### src/rtl/jt7759_romcache_if.sv
// Bus bundle for jt7759_romcache: ADPCM ROM-port request side and 32-bit memory side.
// slave modport is the cache; master modport is whatever drives requests and memory.
interface jt7759_romcache_if;
  logic        flush;
  logic        cs_in;
  logic [16:0] addr_in;
  logic [7:0]  data_out;
  logic        ok_out;
  logic        mem_cs;
  logic [14:0] mem_addr;
  logic [31:0] mem_data;
  logic        mem_ok;

  modport slave (
    input  flush, cs_in, addr_in, mem_data, mem_ok,
    output data_out, ok_out, mem_cs, mem_addr
  );

  modport master (
    output flush, cs_in, addr_in, mem_data, mem_ok,
    input  data_out, ok_out, mem_cs, mem_addr
  );
endinterface

### src/rtl/jt7759_romcache.sv
// Single-line 32-bit word cache in front of the JT7759 ADPCM ROM port.
// Optional macro JT7759_CACHE_PREFETCH_EN adds a prefetch buffer that fetches the next word
// (tag+1, wrapping) after every demand fill or promotion.
module jt7759_romcache (
  input  logic                    clk,
  input  logic                    rst,
  jt7759_romcache_if.slave        bus
);

`ifdef JT7759_CACHE_PREFETCH_EN
  typedef enum logic [1:0] {StIdle, StFetch, StPref} state_e;
`else
  typedef enum logic [1:0] {StIdle, StFetch} state_e;
`endif

  state_e      state_q, state_d;
  logic        valid_q, valid_d;
  logic [14:0] tag_q, tag_d;
  logic [31:0] data_q, data_d;
  logic        mem_cs_q, mem_cs_d;
  logic [14:0] mem_addr_q, mem_addr_d;
  // Set once mem_cs has been high for a full cycle of the current request; masks stale mem_ok.
  logic        armed_q, armed_d;

  logic [14:0] req_word;
  logic        hit;
  logic        accept;

  assign req_word = bus.addr_in[16:2];
  assign accept   = bus.mem_ok & mem_cs_q & armed_q;
  assign armed_d  = mem_cs_q & ~accept;

  // Main line is only unavailable while it is being refilled; a prefetch only writes the
  // prefetch buffer, so the main line keeps serving hits during it.
  assign hit = bus.cs_in & valid_q & (tag_q == req_word) & (state_q != StFetch) & ~rst;

`ifdef JT7759_CACHE_PREFETCH_EN
  logic        pref_valid_q, pref_valid_d;
  logic [14:0] pref_tag_q, pref_tag_d;
  logic [31:0] pref_data_q, pref_data_d;
  logic        pref_hit;

  assign pref_hit = pref_valid_q & (pref_tag_q == req_word);
`endif

  // Next-state logic: miss handling, fill acceptance and flush.
  always_comb begin
    state_d    = state_q;
    valid_d    = valid_q;
    tag_d      = tag_q;
    data_d     = data_q;
    mem_cs_d   = mem_cs_q;
    mem_addr_d = mem_addr_q;
`ifdef JT7759_CACHE_PREFETCH_EN
    pref_valid_d = pref_valid_q;
    pref_tag_d   = pref_tag_q;
    pref_data_d  = pref_data_q;
`endif
    unique case (state_q)
      StIdle: begin
        if (bus.cs_in && !hit) begin
          state_d    = StFetch;
          mem_cs_d   = 1'b1;
          mem_addr_d = req_word;
`ifdef JT7759_CACHE_PREFETCH_EN
          if (pref_hit) begin
            valid_d      = 1'b1;
            tag_d        = pref_tag_q;
            data_d       = pref_data_q;
            pref_valid_d = 1'b0;
            state_d      = StPref;
            mem_addr_d   = pref_tag_q + 15'd1;
          end
`endif
        end
      end
      StFetch: begin
        if (accept) begin
          data_d  = bus.mem_data;
          tag_d   = mem_addr_q;
          valid_d = 1'b1;
`ifdef JT7759_CACHE_PREFETCH_EN
          // Keep mem_cs up and roll straight into the next-word prefetch.
          state_d    = StPref;
          mem_addr_d = mem_addr_q + 15'd1;
`else
          state_d  = StIdle;
          mem_cs_d = 1'b0;
`endif
        end
      end
`ifdef JT7759_CACHE_PREFETCH_EN
      StPref: begin
        if (accept) begin
          pref_data_d  = bus.mem_data;
          pref_tag_d   = mem_addr_q;
          pref_valid_d = 1'b1;
          mem_cs_d     = 1'b0;
          state_d      = StIdle;
        end
      end
`endif
      default: state_d = StIdle;
    endcase
    // Flush wins over a simultaneous fill but never aborts an outstanding fetch.
    if (bus.flush) begin
      valid_d = 1'b0;
`ifdef JT7759_CACHE_PREFETCH_EN
      pref_valid_d = 1'b0;
`endif
    end
  end

  // State and line registers.
  always_ff @(posedge clk) begin
    if (rst) begin
      state_q    <= StIdle;
      valid_q    <= 1'b0;
      tag_q      <= '0;
      data_q     <= '0;
      mem_cs_q   <= 1'b0;
      mem_addr_q <= '0;
      armed_q    <= 1'b0;
`ifdef JT7759_CACHE_PREFETCH_EN
      pref_valid_q <= 1'b0;
      pref_tag_q   <= '0;
      pref_data_q  <= '0;
`endif
    end else begin
      state_q    <= state_d;
      valid_q    <= valid_d;
      tag_q      <= tag_d;
      data_q     <= data_d;
      mem_cs_q   <= mem_cs_d;
      mem_addr_q <= mem_addr_d;
      armed_q    <= armed_d;
`ifdef JT7759_CACHE_PREFETCH_EN
      pref_valid_q <= pref_valid_d;
      pref_tag_q   <= pref_tag_d;
      pref_data_q  <= pref_data_d;
`endif
    end
  end

  // Little-endian byte select from the main line.
  always_comb begin
    bus.data_out = data_q[7:0];
    unique case (bus.addr_in[1:0])
      2'd0: bus.data_out = data_q[7:0];
      2'd1: bus.data_out = data_q[15:8];
      2'd2: bus.data_out = data_q[23:16];
      2'd3: bus.data_out = data_q[31:24];
      default: bus.data_out = data_q[7:0];
    endcase
  end

  assign bus.ok_out   = hit;
  assign bus.mem_cs   = mem_cs_q;
  assign bus.mem_addr = mem_addr_q;

endmodule

### src/flat_wrapper.sv
// flat-port wrapper written by rule: the top's interface ports become plain ports
module jt7759_romcache_flat 
  (clk, rst, bus_flush, bus_cs_in, bus_addr_in, bus_mem_data, bus_mem_ok, bus_data_out, bus_ok_out, bus_mem_cs, bus_mem_addr);
  jt7759_romcache_if bus_i ();
  input  logic clk;
  input  logic rst;
  input wire logic [$bits(bus_i.flush)-1:0] bus_flush;
  input wire logic [$bits(bus_i.cs_in)-1:0] bus_cs_in;
  input wire logic [$bits(bus_i.addr_in)-1:0] bus_addr_in;
  input wire logic [$bits(bus_i.mem_data)-1:0] bus_mem_data;
  input wire logic [$bits(bus_i.mem_ok)-1:0] bus_mem_ok;
  output wire logic [$bits(bus_i.data_out)-1:0] bus_data_out;
  output wire logic [$bits(bus_i.ok_out)-1:0] bus_ok_out;
  output wire logic [$bits(bus_i.mem_cs)-1:0] bus_mem_cs;
  output wire logic [$bits(bus_i.mem_addr)-1:0] bus_mem_addr;
  assign bus_i.flush = bus_flush;
  assign bus_i.cs_in = bus_cs_in;
  assign bus_i.addr_in = bus_addr_in;
  assign bus_i.mem_data = bus_mem_data;
  assign bus_i.mem_ok = bus_mem_ok;
  assign bus_data_out = bus_i.data_out;
  assign bus_ok_out = bus_i.ok_out;
  assign bus_mem_cs = bus_i.mem_cs;
  assign bus_mem_addr = bus_i.mem_addr;
  jt7759_romcache u_core (.clk(clk), .rst(rst), .bus(bus_i));
endmodule
### config.mk
export PLATFORM = ihp-sg13g2
export DESIGN_NAME = jt7759_romcache_flat
export DESIGN_NICKNAME = d
export VERILOG_FILES = /design/src/rtl/jt7759_romcache_if.sv /design/src/rtl/jt7759_romcache.sv /design/src/flat_wrapper.sv
export SDC_FILE = /design/constraint.sdc
export NUM_CORES = 1
export LEC_CHECK = 0
export ABC_AREA = 1
export BUFFER_PORTS_ARGS = -buffer_cell sg13g2_buf_2
export CORE_UTILIZATION = 50
export CTS_CLUSTER_SIZE = 5
export DETAILED_ROUTE_END_ITERATION = 7
export HOLD_SLACK_MARGIN = 0.05
export PLACE_DENSITY = 0.8
export SLEW_MARGIN = 20
export SYNTH_ARGS = -nofsm -noshare
export SYNTH_HDL_FRONTEND = slang
export SYNTH_SLANG_ARGS = --single-unit
### constraint.sdc
create_clock -name clk -period 1 [get_ports clk]
set_clock_uncertainty 0.05 [all_clocks]
set_input_delay 0.05 -clock clk [delete_from_list [all_inputs] [get_ports clk]]
set_output_delay 0.05 -clock clk [all_outputs]
set_load 0.005 [all_outputs]
### ihp-sg13g2_excerpts/config.mk
# Some lines of ihp-sg13g2/config.mk
# A value set with ?= is a default, which the design's own settings replace.
export DONT_USE_CELLS += \
sg13g2_lgcp_1 \
sg13g2_sighold \
sg13g2_slgcp_1 \
sg13g2_dfrbp_2
export MIN_ROUTING_LAYER    ?= Metal2
export MAX_ROUTING_LAYER    ?= Metal5
### ihp-sg13g2_excerpts/tech.lef
# Some lines of ihp-sg13g2/lef/sg13g2_tech.lef
LAYER Metal1
  TYPE ROUTING ;
  DIRECTION HORIZONTAL ;
  PITCH 0.42 ;
  WIDTH 0.16 ;
END Metal1
LAYER Metal2
  TYPE ROUTING ;
  DIRECTION VERTICAL ;
  PITCH 0.48 ;
  WIDTH 0.20 ;
END Metal2
LAYER Metal3
  TYPE ROUTING ;
  DIRECTION HORIZONTAL ;
  PITCH 0.42 ;
  WIDTH 0.20 ;
END Metal3
LAYER Metal4
  TYPE ROUTING ;
  DIRECTION VERTICAL ;
  PITCH 0.48 ;
  WIDTH 0.20 ;
END Metal4
LAYER Metal5
  TYPE ROUTING ;
  DIRECTION HORIZONTAL ;
  PITCH 0.42 ;
  WIDTH 0.20 ;
END Metal5
# Some lines of ihp-sg13g2/lef/sg13g2_stdcell.lef
SITE CoreSite
  CLASS CORE ;
  SIZE 0.48 BY 3.78 ;
END CoreSite
### ihp-sg13g2_excerpts/setRC.tcl
# Some lines of ihp-sg13g2/setRC.tcl
# Resistance in kohm and capacitance in pF, per um of wire. Final timing uses extracted values instead.
set_layer_rc -layer Metal2 -resistance 2.53519E-03 -capacitance 1.69121E-04
set_layer_rc -layer Metal3 -resistance 1.54329E-03 -capacitance 1.82832E-04
set_layer_rc -layer Metal4 -resistance 6.31424E-04 -capacitance 1.66454E-04
set_layer_rc -layer Metal5 -resistance 6.84051E-04 -capacitance 8.57431E-05
set_wire_rc -signal -resistance 2.07259E-03 -capacitance 1.73072E-04
set_wire_rc -clock -resistance 2.48603E-03 -capacitance 1.44812E-04
### ihp-sg13g2_excerpts/cells.lib
/* Parts of the Liberty data used for synthesis and timing (excerpt, values as in the source).
   Cells: for some kinds of gate, the type with the most total area after synthesis (run 1). Some
   cells of the worst setup path after synthesis (run 1) are included. Delay tables are given for
   some arcs of that path, cut to the rows and columns near its slews and loads. Other cells,
   attributes and tables are omitted. */
/* ihp-sg13g2/lib/sg13g2_stdcell_typ_1p20V_25C.lib */
library (sg13g2_stdcell_typ_1p20V_25C) {
  delay_model : table_lookup;
  capacitive_load_unit (1,pf);
  leakage_power_unit : "1pW";
  time_unit : "1ns";
  voltage_unit : "1V";
  nom_temperature : 25;
  nom_voltage : 1.2;
  operating_conditions (sg13g2_stdcell_typ_1p20V_25C) {
    process : 1;
    temperature : 25;
    voltage : 1.2;
  }
  lu_table_template (TIMING_DELAY_7x7ds1) {
    variable_1 : input_net_transition;
    variable_2 : total_output_net_capacitance;
  }
  cell (sg13g2_a21oi_1) {
    area : 9.072;
    cell_leakage_power : 114.477;
    pin (Y) {
      direction : "output";
      function : "!((A1*A2)+B1)";
      max_capacitance : 0.3;
    }
    pin (A1) {
      direction : "input";
      capacitance : 0.00301392;
    }
    pin (A2) {
      direction : "input";
      capacitance : 0.00304949;
    }
    pin (B1) {
      direction : "input";
      capacitance : 0.00287829;
    }
  }
  cell (sg13g2_buf_8) {
    area : 23.5872;
    pin (X) {
      direction : "output";
      function : "A";
      max_capacitance : 2.4;
      timing () {
        related_pin : "A";
        timing_sense : positive_unate;
        timing_type : combinational;
        cell_rise (TIMING_DELAY_7x7ds1) {
          index_1 ("0.0186, 0.0966, 0.174");
          index_2 ("0.001, 0.1872, 0.312");
          values ( \
            "0.0558704, 0.128711, 0.172578", \
            "0.0936785, 0.167695, 0.211413", \
            "0.118276, 0.194256, 0.23788" \
          );
        }
      }
    }
    pin (A) {
      direction : "input";
      capacitance : 0.00856578;
    }
  }
  cell (sg13g2_dfrbpq_1) {
    area : 48.9888;
    cell_leakage_power : 510.516;
    pin (Q) {
      direction : "output";
      function : "IQ";
      max_capacitance : 0.3;
      timing () {
        related_pin : "CLK";
        timing_sense : non_unate;
        timing_type : rising_edge;
        cell_fall (TIMING_DELAY_7x7ds1) {
          index_1 ("0.0186, 0.0966");
          index_2 ("0.001, 0.0234");
          values ( \
            "0.154285, 0.209118", \
            "0.191894, 0.246853" \
          );
        }
      }
    }
    pin (CLK) {
      direction : "input";
      capacitance : 0.00276968;
    }
    pin (D) {
      direction : "input";
      capacitance : 0.00141962;
    }
    pin (RESET_B) {
      direction : "input";
      capacitance : 0.00508666;
    }
    ff (IQ,IQN) {
      clear : "RESET_B'";
      clocked_on : "CLK";
      next_state : "D";
    }
  }
  cell (sg13g2_nand2_1) {
    area : 7.2576;
    cell_leakage_power : 81.2456;
    pin (Y) {
      direction : "output";
      function : "!(A*B)";
      max_capacitance : 0.3;
      timing () {
        related_pin : "A";
        timing_sense : negative_unate;
        timing_type : combinational;
        cell_fall (TIMING_DELAY_7x7ds1) {
          index_1 ("0.0186, 0.0966");
          index_2 ("0.001, 0.0234");
          values ( \
            "0.0301493, 0.124142", \
            "0.0529312, 0.165599" \
          );
        }
      }
    }
    pin (A) {
      direction : "input";
      capacitance : 0.00288593;
    }
    pin (B) {
      direction : "input";
      capacitance : 0.00297812;
    }
  }
  cell (sg13g2_nand2_2) {
    area : 10.8864;
    pin (Y) {
      direction : "output";
      function : "!(A*B)";
      max_capacitance : 0.6;
      timing () {
        related_pin : "A";
        timing_sense : negative_unate;
        timing_type : combinational;
        cell_rise (TIMING_DELAY_7x7ds1) {
          index_1 ("0.0186, 0.0966");
          index_2 ("0.001, 0.0468, 0.078");
          values ( \
            "0.0204448, 0.0866931, 0.130066", \
            "0.0389719, 0.129352, 0.17423" \
          );
        }
        cell_fall (TIMING_DELAY_7x7ds1) {
          index_1 ("0.0186, 0.0966");
          index_2 ("0.001, 0.0468");
          values ( \
            "0.027759, 0.128487", \
            "0.0486642, 0.169885" \
          );
        }
      }
    }
    pin (A) {
      direction : "input";
      capacitance : 0.00559162;
    }
    pin (B) {
      direction : "input";
      capacitance : 0.00571313;
    }
  }
  cell (sg13g2_nor2_2) {
    area : 10.8864;
    pin (Y) {
      direction : "output";
      function : "!(A+B)";
      max_capacitance : 0.3;
      timing () {
        related_pin : "B";
        timing_sense : negative_unate;
        timing_type : combinational;
        cell_rise (TIMING_DELAY_7x7ds1) {
          index_1 ("0.0186, 0.0966");
          index_2 ("0.001, 0.0234, 0.039");
          values ( \
            "0.0310609, 0.0993172, 0.144975", \
            "0.0515849, 0.133242, 0.179925" \
          );
        }
      }
    }
    pin (A) {
      direction : "input";
      capacitance : 0.00580332;
    }
    pin (B) {
      direction : "input";
      capacitance : 0.00560432;
    }
  }
  cell (sg13g2_nor2b_2) {
    area : 12.7008;
    pin (Y) {
      direction : "output";
      function : "!(A+!B_N)";
      max_capacitance : 0.6;
      timing () {
        related_pin : "A";
        timing_sense : negative_unate;
        timing_type : combinational;
        cell_rise (TIMING_DELAY_7x7ds1) {
          index_1 ("0.0186, 0.0966");
          index_2 ("0.001, 0.0468");
          values ( \
            "0.0307219, 0.166918", \
            "0.0513053, 0.202243" \
          );
        }
      }
    }
    pin (A) {
      direction : "input";
      capacitance : 0.00567165;
    }
    pin (B_N) {
      direction : "input";
      capacitance : 0.00268047;
    }
  }
  cell (sg13g2_o21ai_1) {
    area : 9.072;
    cell_leakage_power : 126.64;
    pin (Y) {
      direction : "output";
      function : "!((A1+A2)*B1)";
      max_capacitance : 0.3;
    }
    pin (A1) {
      direction : "input";
      capacitance : 0.00337155;
    }
    pin (A2) {
      direction : "input";
      capacitance : 0.0033406;
    }
    pin (B1) {
      direction : "input";
      capacitance : 0.00320963;
    }
  }
}
Word level (Yosys, flattened, before mapping):

Index checks and enable logic that the tools add are counted.

* bits of input ports: 54
* bits in registers: 67
* word-level logic and storage cells: 41

* mux-type cells: 7
* bitwise operators: 9
* reductions and logical operators: 10
* equality and inequality tests: 8

Operators with widths (number)
* $pmux W8 S4: 1
* $eq A15 B15 Y1: 1
* $and A1 B1 Y1: 7
* $ne A2 B1 Y1 const B: 3
* $reduce_and A2 Y1: 3
* $eq A2 B1 Y1 const B: 2
* $eq A2 B2 Y1 const B: 2
* $logic_not A2 Y1: 2
* $mux W2: 2
* $pmux W2 S2: 1
* $reduce_and A3 Y1: 1
* $mux W1: 2
* $not A1 Y1: 2
* $pmux W1 S2: 1
* $reduce_bool A2 Y1: 1
* $reduce_or A2 Y1: 1
* $logic_and A1 B1 Y1: 1
* $logic_not A1 Y1: 1

Logic depth before layout (Yosys ltp):

Gate-level depths: netlist (run 1).

* depth after elaboration: 8
* gate-level depth with buffers: 11
* mapped depth without buffers: 10

Worst setup path before layout (run 1):

No wires, ideal clock.

* path kind: flip-flop to flip-flop
* start point: reg, netlist name u_core.bus.mem_cs
* end point: reg u_core.mem_addr_q[10] (netlist: u_core.bus.mem_addr[10])
* required time: 0.833 ns
* stages on the path, launching flop included: 12
* setup time: 0.117 ns
* period minus slack after synthesis: 1.059 ns
* setup slack: -0.059 ns
* arrival: 0.892 ns
* cells stage by stage: dfrbpq_1 > nor2b_2 > buf_8 > nand2_2 > nor2_2 > nand2_1 > nor2_2 > nand2_2 > nand2_2 > buf_8 > nand2_2 > nor2b_1

RTL lines
* end signal, assigned: RTL line jt7759_romcache.sv:135 `mem_addr_q <= mem_addr_d;`
* end, declared: RTL line jt7759_romcache.sv:21 `logic [14:0] mem_addr_q, mem_addr_d;`

The excerpt's cells in the synthesized netlist (run 1):

Instances and area
* dfrbpq_1: number 65, total area 3184.3 µm²
* o21ai_1: number 51, total area 462.7 µm²
* nand2_1: number 62, total area 450.0 µm²
* a21oi_1: number 48, total area 435.5 µm²
* nand2_2: number 12, total area 130.6 µm²
* buf_8: number 2, total area 47.2 µm²
* nor2_2: number 2, total area 21.8 µm²
* nor2b_2: number 1, total area 12.7 µm²
* types not in the excerpt (15): number 170, total area 1322.2 µm²
* all cells: number 413, total area 6066.9 µm²

Slew, load and delay along the worst setup path after synthesis (run 1):

No wires, ideal clock.

* path kind: flip-flop to flip-flop
* launch clock arrival: 0.0000 ns

Arc by arc
* dfrbpq_1: timing arc CLK -> Q, edges rise -> fall, slew at the input 0.0000 ns, output load 0.0153 pF, cell delay 0.1803 ns, arrival at the output 0.1803 ns
* nor2b_2: timing arc A -> Y, edges fall -> rise, slew at the input 0.0555 ns, output load 0.0087 pF, cell delay 0.0646 ns, arrival at the output 0.2448 ns
* buf_8: timing arc A -> X, edges rise -> rise, slew at the input 0.0599 ns, output load 0.0324 pF, cell delay 0.0883 ns, arrival at the output 0.3331 ns
* nand2_2: timing arc A -> Y, edges rise -> fall, slew at the input 0.0313 ns, output load 0.0055 pF, cell delay 0.0413 ns, arrival at the output 0.3744 ns
* nor2_2: timing arc B -> Y, edges fall -> rise, slew at the input 0.0316 ns, output load 0.0029 pF, cell delay 0.0406 ns, arrival at the output 0.4150 ns
* nand2_1: timing arc A -> Y, edges rise -> fall, slew at the input 0.0332 ns, output load 0.0055 pF, cell delay 0.0538 ns, arrival at the output 0.4688 ns
* nor2_2: timing arc B -> Y, edges fall -> rise, slew at the input 0.0456 ns, output load 0.0057 pF, cell delay 0.0534 ns, arrival at the output 0.5222 ns
* nand2_2: timing arc A -> Y, edges rise -> fall, slew at the input 0.0463 ns, output load 0.0223 pF, cell delay 0.0854 ns, arrival at the output 0.6076 ns
* nand2_2: timing arc A -> Y, edges fall -> rise, slew at the input 0.0804 ns, output load 0.0263 pF, cell delay 0.0822 ns, arrival at the output 0.6898 ns
* buf_8: timing arc A -> X, edges rise -> rise, slew at the input 0.0720 ns, output load 0.0541 pF, cell delay 0.1028 ns, arrival at the output 0.7926 ns
* nand2_2: timing arc A -> Y, edges rise -> fall, slew at the input 0.0421 ns, output load 0.0022 pF, cell delay 0.0369 ns, arrival at the output 0.8295 ns
* nor2b_1: timing arc B_N -> Y, edges fall -> fall, slew at the input 0.0243 ns, output load 0.0014 pF, cell delay 0.0624 ns, arrival at the output 0.8920 ns

* arrival: 0.8920 ns
* required time: 0.8325 ns
* setup slack: -0.0595 ns

==> results by group, run 1 <==
Setup path
  – Worst-path fanout max: 3
  – RR Startpoint: u_core.tag_q[4]
  – Worst r2r path cells: 11
  – Flop-to-flop setup slack: -200 ps
  – Crit path required time: roughly 900 ps
  – Worst Path Arrival: approximately 1200 ps
  – RR Endpoint: u_core.bus.mem_addr[11]
  – Worst Setup Path Type: reg -> out
  – Setup crit start: u_core.bus.mem_cs
  – Critical path launch point type: flip-flop
  – Critical Path End Type: primary output

STA
  – Final setup vio count: 23
  – Setup WS post-layout: -315 ps
  – Slew Limit Fails: 0
  – Worst Tran Pin Value: ~370 ps
  – Achievable Freq: approximately 0.76 GHz
  – Hold Vio Cnt, Final: 0
  – Final period utilization: 1.31
  – Slew headroom: 0.852
  – RSZ-0062 raised after global routing: true
  – Max-fanout violation count: 1
  – Min cycle time layout: ~1300 ps
  – TNS Setup: -3270 ps

Yosys
  – Avg Inst Size Synth: between 10 and 15 sq um
  – Yosys top cell area share: 0.525
  – Post-synthesis register bit count: 65
  – Cell Area, Synth: 6070 sq um
  – Cell taking the most area after synthesis: dfrbpq_1
  – Top post-synthesis cells by area: dfrbpq_1 (52%), o21ai_1 (7.6%), nand2_1 (7.4%)
  – Cell count after synthesis: a little over 400
  – Distinct cell type count after synthesis: 23
  – Yosys warns: 1
  – Register area share after synthesis: 0.525

Floorplanning
  – Die Y: 145 microns
  – Core Area: between 10,000 and 15,000 sq um
  – Die ar.: between 20,000 and 25,000 sq um
  – Tap Cells: 0
  – I/O pin total: just under 80
  – Initial core utilization: 0.524
  – # rows: 28
  – Die width: 145 microns

Finish
  – ANT cells: 0
  – Post-Route Utilization: 0.826
  – Nets@finish: 741
  – Synth-to-Final Area Change: 57.6%
  – Most common cell after layout, fill and taps aside: buf_2
  – Non-filler instance count after layout: 700
  – Most frequent cells in the layout: buf_2 (92), inv_1 (84), tiehi (65), dfrbpq_1 (52), o21ai_1 (51)
  – Layout cell share with drive strength beyond 1: 0.283

Route
  – Avg WL per Cell: ~23 microns
  – Antenna Nets Post-Route: 0
  – Vias/cell: between 5 and 6
  – Drt initial violations: approximately 330
  – DRC errors left: 0
  – Routed wire length: 16,300 microns
  – DR vias: roughly 3,800
  – TritonRoute pass-1 iters: 5

GRT
  – Initial antenna violation count: 0
  – All-Layer GR Usage: 0.101
  – Largest net degree at the start of global routing: 17
  – Grt total ovfl: 0
  – Global-route wire length before repair: around 24,000 microns
  – Number of global-route vias before repair: between 3,000 and 4,000

Clocking
  – Num CTS Buffers: 17
  – CTS Root Buffer Type: buf_4
  – Clock tree buffer depth: 2
  – Clk sinks: 65
  – Worst-path clk slew: ~30 ps
  – CTS tree: done
  – Clk Latency, worst-skew pair: approximately 340 ps
  – H-tree levels: 4

Pwr
  – Total power: about 6.4 mW
  – Max VDD drop: between 0.015 and 0.02 V
  – Static Leak: around 220 nW
  – PD cells: a little under 700 nW/um^2

Min path
  – Worst Hold Class: in -> reg
  – Hold endpoint: u_core.data_q[10]
  – Min-Delay Startpoint: rst
  – Hold path depth: 6

Placement
  – Post-DP HPWL: 10,300 microns
  – Gp weighted congestion: approximately 0.52
  – IO Port Bufs: 78
  – Placed Cells: a little over 600

Run status
  – Status: complete, but fails checks
  – Failing checks: fanout limit, setup timing

Flow run
  – Max-capacitance violation count: 0
## cells by family (layout without fill, tap and decap cells)
logic type,Yosys count,in the layout,synth area share
simple gates,136,136,0.189
compound gates,111,111,0.169
buf+inv,91,314,0.0936
flops,65,65,0.525
xor+xnor,9,9,0.0215
other cells,1,65,0.00120
## power breakdown
group	internal, mW	switching [mW]
Combinational	0.373	0.325
Sequential	3.63	0.0327
Clock	1.25	0.832
Total	5.25	1.19
## Yosys cell counts, drive strengths merged
cell type  number
nor3            2
buf            21
dfrbpq         65
o21ai          51
nor2           13
a22oi          12
a21oi          48
and4            1
nand3          17
nor4            3
tiehi           1
nand2          74
nand2b          3
nor2b          20
xor2            9
and3            1
inv            70
nand4           2
## layout make-up
cell class | count | area, sq um
clock buffer | 17 | 392
clock inverter | 15 | 81.6
fill | 399 | 2020
inverter | 70 | 383
multi-input combinational | 256 | 2460
sequential | 65 | 3210
tie | 65 | 472
timing repair buffer | 212 | 2570
## through the flow
step	area (sq um)	hold WS [ps]	setup slack (ps)
finish	9560	79.2	-315
global placement	7800	119	-119
floorplan	6540	52.7	-52.8
global route	9560	84.9	-410
CTS	9300	53.3	-269
detailed placement	7820	123	-187
## how the worst max path moves through the flow
stage                                         end  slack (ps)
final                                  bus_ok_out        -310
after global routing                   bus_ok_out        -410
after CTS                              bus_ok_out        -270
after detailed placement  u_core.bus.mem_addr[14]        -190
after global placement    u_core.bus.mem_addr[14]        -120
after floorplan           u_core.bus.mem_addr[10]         -50
## critical path: stages, from the launching register on
cell      delay (ps)
dfrbpq_2         200
nor2b_2          100
buf_2            120
nand2_1          100
nor4_2           100
and4_1           180
buf_2             80
## timing repair
item | in CTS | in global routing
setup buffers | 4 | 8
setup endpoints to repair | 50 | 61
pin swaps | 10 | 12
gates resized for setup | 41 | 42
gates cloned | 0 | 0
endpoints found under the hold margin | 50 | 0
hold buffers | 49 | 0
## per-layer routing
layer	vias up	routed length, microns	global-route usage
Metal4	3	991	0.00478
Metal1	1879	-	-
Metal2	1703	9150	0.282
Metal3	188	6180	0.136
Metal5	-	23	0
## registers in the layout, summed over array words and instances (netlist names)
| name | flops |
|---|---|
| u_core.armed_q | 1 |
| u_core.bus.mem_addr | 15 |
| u_core.bus.mem_cs | 1 |
| u_core.data_q | 32 |
| u_core.tag_q | 15 |
| u_core.valid_q | 1 |
No activity file was read; power rests on OpenSTA's default activity.
==> inputs of run 2 (changes only) <==
--- a/config.mk
+++ b/config.mk
@@ -7,11 +7,11 @@
 export LEC_CHECK = 0
 export ABC_AREA = 1
 export BUFFER_PORTS_ARGS = -buffer_cell sg13g2_buf_2
-export CORE_UTILIZATION = 50
+export CORE_UTILIZATION = 59
 export CTS_CLUSTER_SIZE = 5
 export DETAILED_ROUTE_END_ITERATION = 7
 export HOLD_SLACK_MARGIN = 0.05
-export PLACE_DENSITY = 0.8
+export PLACE_DENSITY = 0.89
 export SLEW_MARGIN = 20
 export SYNTH_ARGS = -nofsm -noshare
 export SYNTH_HDL_FRONTEND = slang
==> constraint.sdc (replaced) <==
create_clock -name clk -period 1.6 [get_ports clk]
set_clock_uncertainty 0.05 [all_clocks]
set_input_delay 0.08 -clock clk [delete_from_list [all_inputs] [get_ports clk]]
set_output_delay 0.08 -clock clk [all_outputs]
set_load 0.005 [all_outputs]
==> results by group, run 2 (same netlist as run 1, synthesis figures left out) <==
Setup path
  – RR Startpoint: u_core.tag_q[9]
  – CP Cell Sequence: inv_1 -> nand2_1 -> nand2_1 -> nor2_1 -> nand2_1 -> nor2_1 -> nand2_2 -> nand2_2 -> a21oi_1 -> dlygate4sd3_1
  – Cell repeated most along the worst path: nand2_1
  – Worst r2r path cells: 10 (-1)
  – Setup crit start: u_core.tag_q[9]
  – Worst Path Arrival: 1640 ps (+430 ps)
  – Critical path launch point type: flip-flop
  – Worst-path fanout max: 5 (+2)
  – RR Endpoint: u_core.bus.mem_cs
  – Crit path max-delay family: simple AND/OR/NAND/NOR gates
  – Worst Setup Path Type: reg -> reg
  – Flop-to-flop setup slack: 130 ps (+330 ps)
  – Slowest cell delay on critical path: 390 ps (+190 ps)
  – Crit path required time: 1760 ps (+860 ps)
  – Critical Path End Type: flip-flop
  – CP Buf/Inv Count: 2 (unchanged)
  – Slowest CP cell: dlygate4sd3_1

STA
  – Achievable Freq: between 0.6 and 0.7 GHz
  – Worst Tran Pin Value: 409 ps (+37.1 ps)
  – Max-fanout violation count: 1 (unchanged)
  – Min cycle time layout: around 1500 ps
  – Final setup vio count: 0 (-100%)
  – RSZ-0062 raised after global routing: false
  – Slew headroom: 0.837 (-0.0148)
  – TNS Setup: 0 ps (+3270 ps)
  – Slew Limit Fails: 0 (unchanged)
  – Final period utilization: 0.921
  – Hold Vio Cnt, Final: 0 (unchanged)
  – Setup WS post-layout: 126 ps (+441 ps)

Pwr
  – Clock share of power: 0.327 (+0.004)
  – Max VDD drop: 0.00856 V (-50%)
  – Net Switching: 723 uW (-39%)
  – Static Leak: 161 nW (-28%)
  – Sw frac: 0.183 (-0.00204)
  – Sequential Power Share: 0.578 (+0.010)
  – Comb power frac: 0.095 (-0.013)
  – PD cells: 458 nW/um^2 (-32%)
  – Int Pwr: 3.23 mW (-38%)

Finish
  – Most common cell after layout, fill and taps aside: inv_1
  – Nets@finish: 695 (-6.2%)
  – Layout cell share with drive strength beyond 1: 0.170 (-0.113)
  – Fin area: 8640 sq um (-9.7%)
  – Largest Register: u_core.data_q
  – Post-Route Utilization: 0.872 (+0.0465)
  – Synth-to-Final Area Change: 42.4%
  – Most frequent cells in the layout: inv_1 (85), buf_2 (79), dfrbpq_1 (65), tiehi (65), nand2_1 (62)
  – ANT cells: 0 (unchanged)
  – Max reg flops: 32 (unchanged)
  – Fill cell count: 292 (-27%)

Min path
  – Hold path depth: 5 (-1)
  – Worst Hold Class: in -> reg
  – Hold endpoint: u_core.bus.mem_addr[12]
  – Min-Delay Startpoint: bus_cs_in

Placement
  – Area after DPL: 7320 sq um (-6.4%)
  – Post-DP HPWL: 10,100 microns (-2.2%)
  – Gp weighted congestion: 0.518 (about the same)
  – IO Port Bufs: 78 (unchanged)
  – Worst slack, placed: 388 ps (+574 ps)

GRT
  – Initial antenna violation count: 0 (unchanged)
  – Largest net degree at the start of global routing: 17 (unchanged)
  – All-Layer GR Usage: 0.127 (+0.0257)
  – Global-route wire length before repair: 25,600 microns (+6.3%)
  – Grt total ovfl: 0 (unchanged)
  – Number of global-route vias before repair: 3,811 (+4.1%)

Route
  – DR vias: 3,845 (+1.9%)
  – Drt initial violations: 496 (+53%)
  – DRC errors left: 0 (unchanged)
  – Antenna Nets Post-Route: 0 (unchanged)
  – Vias/cell: 5.88 (+9.1%)
  – Routed wire length: 16,500 microns (+0.84%)
  – Avg WL per Cell: 25.2 microns (+7.9%)
  – TritonRoute pass-1 iters: 5 (unchanged)

Clocking
  – CTS tree: done
  – Worst-path clk slew: 30 ps (about the same)
  – Num CTS Buffers: 17 (unchanged)
  – Clock tree buffer depth: 2 (unchanged)
  – Postcts setup bufs: 0 (-4)
  – Post-cts gate resize count: 0 (-100%)
  – CTS Root Buffer Type: buf_4
  – Clk Latency, worst-skew pair: 340 ps (about the same)
  – H-tree levels: 4 (unchanged)
  – Clk sinks: 65 (unchanged)

Floorplanning
  – Core Area: 9910 sq um (-14%)
  – Die width: 136 microns (-6.0%)
  – Tap Cells: 0 (unchanged)
  – Initial core utilization: 0.612 (+0.0886)
  – I/O pin total: 79 (unchanged)
  – Die ar.: 18,600 sq um (-12%)
  – Die Y: 136 microns (-6.0%)
  – # rows: 26 (-7.1%)

Run status
  – Status: complete, but fails checks
  – Failing checks: fanout limit

Flow run
  – Max-capacitance violation count: 0 (unchanged)
## run 2: cell types whose count changed in the layout (fill, tap and decap cells not counted), moves of 3 or more
| cell | delta |
|---|---|
| buf_8 | -25 |
| nand2_1 | +19 |
| nand2_2 | -19 |
| buf_2 | -13 |
| dfrbpq_1 | +13 |
| dfrbpq_2 | -13 |
| buf_1 | -10 |
| nor2_1 | +5 |
| nor2_2 | -5 |
| a21oi_1 | +3 |
| a21oi_2 | -3 |
| dlygate4sd3_1 | +3 |
| nor4_1 | +3 |
| nor4_2 | -3 |
## run 2: how the worst max path moves through the flow
| stage | to | cells after the start |
|---|---|---|
| final | u_core.bus.mem_cs | 10 |
| after global routing | u_core.bus.mem_cs | 10 |
| after CTS | u_core.bus.mem_cs | 9 |
| after detailed placement | u_core.bus.mem_addr[11] | 10 |
| after global placement | u_core.bus.mem_addr[11] | 10 |
| after floorplan | u_core.bus.mem_addr[10] | 11 |
## run 2: per-stage QoR
stage / hold slack (ps) / instances / total power, mW
floorplan: 82.7 / 477 / 2.46
global placement: 150 / 570 / 2.57
detailed placement: 151 / 570 / 2.58
CTS: 94.4 / 654 / 3.91
global route: 88.3 / 654 / 4.08
finish: 100 / 654 / 3.96
## run 2: tightest hold or removal path, cell delays in order
cell	delay (ps)
buf_2	60
nor2b_2	110
nand2_2	90
nand2_2	50
nor2b_1	70
## run 2: timing repair
item | CTS | global route
hold buffers | 52 | 0
endpoints found under the setup margin | 0 | 0
endpoints found under the hold margin | 51 | 0
## run 2: power by group through the flow
| stage | Combinational [mW] | Clock [mW] | Sequential, mW |
|---|---|---|---|
| floorplan | 0.160 | 0 | 2.30 |
| global placement | 0.262 | 0 | 2.30 |
| detailed placement | 0.271 | 0 | 2.31 |
| CTS | 0.350 | 1.28 | 2.28 |
| global route | 0.409 | 1.38 | 2.29 |
| finish | 0.376 | 1.29 | 2.29 |
## run 2: per-layer routing
metal   share of wire  wire [microns]  up-vias  track usage
Metal4           0.11            1800        2       0.0183
Metal3           0.39            6430      300        0.176
Metal5        0.00079              13        -            0
Metal1              -               -     1783            -
Metal2           0.50            8240     1760        0.333
## run 2: layout make-up
cell class | count | area [sq um] | share of cell area
Clock inverter | 15 | 81.6 | 0.00945
Multi-Input combinational cell | 256 | 2310 | 0.267
Sequential cell | 65 | 3180 | 0.369
Tie cell | 65 | 472 | 0.0546
Inverter | 70 | 381 | 0.0441
Timing Repair Buffer | 166 | 1820 | 0.211
Clock buffer | 17 | 392 | 0.0454
==> inputs of run 3 (changes only) <==
--- a/config.mk
+++ b/config.mk
@@ -6,8 +6,8 @@
 export NUM_CORES = 1
 export LEC_CHECK = 0
 export ABC_AREA = 1
-export BUFFER_PORTS_ARGS = -buffer_cell sg13g2_buf_2
-export CORE_UTILIZATION = 59
+export BUFFER_PORTS_ARGS = -buffer_cell sg13g2_buf_4
+export CORE_UTILIZATION = 55
 export CTS_CLUSTER_SIZE = 5
 export DETAILED_ROUTE_END_ITERATION = 7
 export HOLD_SLACK_MARGIN = 0.05
==> constraint.sdc (replaced) <==
create_clock -name clk -period 1.5 [get_ports clk]
set_clock_uncertainty 0.05 [all_clocks]
set_input_delay 0.075 -clock clk [delete_from_list [all_inputs] [get_ports clk]]
set_output_delay 0.075 -clock clk [all_outputs]
set_load 0.005 [all_outputs]
==> results by group, run 3 (same netlist as run 1, synthesis figures left out) <==
Placement
  – Area after DPL: 7770 sq um (+6.2%)
  – IO Port Bufs: 78 (unchanged)
  – Post-DP HPWL: 10,000 microns (-0.74%)
  – Gp weighted congestion: 0.489 (-5.7%)

Pwr
  – PD cells: 468 nW/um^2 (+2.1%)
  – Static Leak: 185 nW (+15%)
  – Max VDD drop: 0.00726 V (-15%)

Clocking
  – Postcts setup bufs: 0 (unchanged)
  – Worst-path clk slew: 30 ps (about the same)
  – CTS Root Buffer Type: buf_4
  – H-tree levels: 4 (unchanged)
  – Hold Buf Count CTS: 51 (-1.9%)
  – Clock tree buffer depth: 2 (unchanged)
  – Num CTS Buffers: 17 (unchanged)
  – Post-cts gate resize count: 0 (unchanged)
  – Clk Latency, worst-skew pair: 330 ps (about the same)
  – Clk sinks: 65 (unchanged)
  – CTS tree: done

STA
  – Max-fanout violation count: 1 (unchanged)
  – Final setup vio count: 0 (unchanged)
  – Hold Vio Cnt, Final: 0 (unchanged)
  – Worst hold margin: 96.5 ps (-3.73 ps)
  – Achievable Freq: 0.748 GHz (+10%)
  – Worst Tran Pin Value: 392 ps (-17.5 ps)
  – Min cycle time layout: 1340 ps (-138 ps)
  – Slew headroom: 0.844 (+0.00699)
  – Slew Limit Fails: 0 (unchanged)
  – RSZ-0062 raised after global routing: false
  – TNS Setup: 0 ps (unchanged)
  – Final period utilization: 0.891 (-0.0305)

Setup path
  – Worst r2r path cells: 11 (+1)
  – Worst-path fanout max: 7 (+2)
  – Worst Path Arrival: 1480 ps (-160 ps)
  – RR Endpoint: u_core.bus.mem_addr[6]
  – Critical Path End Type: flip-flop
  – Critical path launch point type: flip-flop
  – RR Startpoint: u_core.tag_q[9]
  – Crit path required time: 1650 ps (-110 ps)
  – Flop-to-flop setup slack: 160 ps (+40 ps)
  – Worst Setup Path Type: reg -> reg

Floorplanning
  – Initial core utilization: 0.568 (-0.0443)
  – Die ar.: 19,600 sq um (+5.4%)
  – Core Area: 10,700 sq um (+7.8%)
  – Die width: 140 microns (+2.7%)
  – Tap Cells: 0 (unchanged)
  – # rows: 27 (+3.8%)
  – I/O pin total: 79 (unchanged)
  – Die Y: 140 microns (+2.7%)

Route
  – Avg WL per Cell: 23.9 microns (-5.1%)
  – Vias/cell: 5.52 (-6.0%)
  – Routed wire length: 15,700 microns (-4.8%)
  – Top Layer Used: Metal5
  – Antenna Nets Post-Route: 0 (unchanged)
  – Drt initial violations: 354 (-29%)
  – TritonRoute pass-1 iters: 4 (-1)
  – DRC errors left: 0 (unchanged)
  – DR WL Metal3: 5490 microns (-15%)
  – DR vias: 3,624 (-5.7%)
  – Metal4 routed WL: 1300 microns (-28%)
  – Wl on Metal2: 8830 microns (+7.2%)

Run status
  – Status: complete, but fails checks
  – Failing checks: fanout limit

GRT
  – Largest net degree at the start of global routing: 17 (unchanged)
  – Grt total ovfl: 0 (unchanged)
  – Number of global-route vias before repair: 3,656 (-4.1%)
  – All-Layer GR Usage: 0.114 (-0.0122)
  – Global-route wire length before repair: 24,600 microns (-3.6%)
  – Initial antenna violation count: 0 (unchanged)

Finish
  – Synth-to-Final Area Change: 49.5%
  – Fin area: 9070 sq um (+5.0%)
  – Post-Route Utilization: 0.849 (-0.0225)
  – Fill cell count: 372 (+27%)
  – ANT cells: 0 (unchanged)
  – Max reg flops: 32 (unchanged)
  – Most common cell after layout, fill and taps aside: inv_1
  – Register Area: 3180 sq um (unchanged)
  – Largest Register: u_core.data_q
  – Multi-input gate area: 2310 sq um (unchanged)
  – Nets@finish: 697 (+0.29%)
  – Most frequent cells in the layout: inv_1 (85), buf_4 (79), dfrbpq_1 (65), tiehi (65), nand2_1 (62)
  – Layout cell share with drive strength beyond 1: 0.172 (+0.00253)

Min path
  – Hold endpoint: u_core.bus.mem_addr[9]
  – Worst Hold Class: in -> reg
  – Hold path depth: 5 (unchanged)
  – Min-Delay Startpoint: bus_cs_in

Flow run
  – Max-capacitance violation count: 0 (unchanged)
-- run 3: cell count changes in the layout (fill, tap and decap cells not counted), sizes merged --
cell	previous run	this run
buf	131	134
dlygate4sd3	52	51
-- run 3: layout make-up --
class	instances	area share
clock inverters	15	0.00900
flip-flops and latches	65	0.351
tie cells	65	0.0520
inverters	70	0.0420
repair buffers	168	0.248
clock buffers	17	0.0432
multi-input cells	256	0.254
-- run 3: worst max-delay path by stage --
stage,start,end,slack (ps),cells past startpoint
6_report,u_core.tag_q[9],u_core.bus.mem_addr[6],160,11
5_1_grt,u_core.tag_q[9],u_core.bus.mem_addr[6],70,11
3_5_place_dp,u_core.bus.mem_cs,u_core.bus.mem_addr[13],270,10
3_3_place_gp,u_core.bus.mem_cs,u_core.bus.mem_addr[14],280,10
2_1_floorplan,u_core.bus.mem_cs,u_core.bus.mem_addr[10],440,11
4_1_cts,u_core.bus.mem_cs,bus_ok_out,190,5
-- run 3: report_power, final --
group          internal (mW)  total, mW  switching, mW
combinational          0.246      0.445          0.198
clock                  0.833       1.36          0.525
sequential              2.41       2.44         0.0234
total                   3.49       4.24          0.747
-- run 3: metrics by stage --
step,power [mW],setup WS [ps],std cells
final,4.24,164,656
after global routing,4.38,71.9,656
after CTS,4.22,186,656
after detailed placement,2.80,272,573
after global placement,2.79,277,573
after floorplan,2.63,441,477
-- run 3: layer usage --
| metal | track usage | vias up |
|---|---|---|
| Metal1 | - | 1794 |
| Metal2 | 0.326 | 1640 |
| Metal3 | 0.143 | 186 |
| Metal4 | 0.0138 | 4 |
| Metal5 | 0 | - |
-- run 3: worst max-delay path: stages (launching register included) --
cell and delay, ps:
dfrbpq_1 200, inv_1 50, nand2_1 70, nand2_1 60, nor2_1 80, nand2_1 80
nor2_1 90, nand2_2 100, buf_1 170, nand3_1 70, nand2_1 70, nor2b_1 90
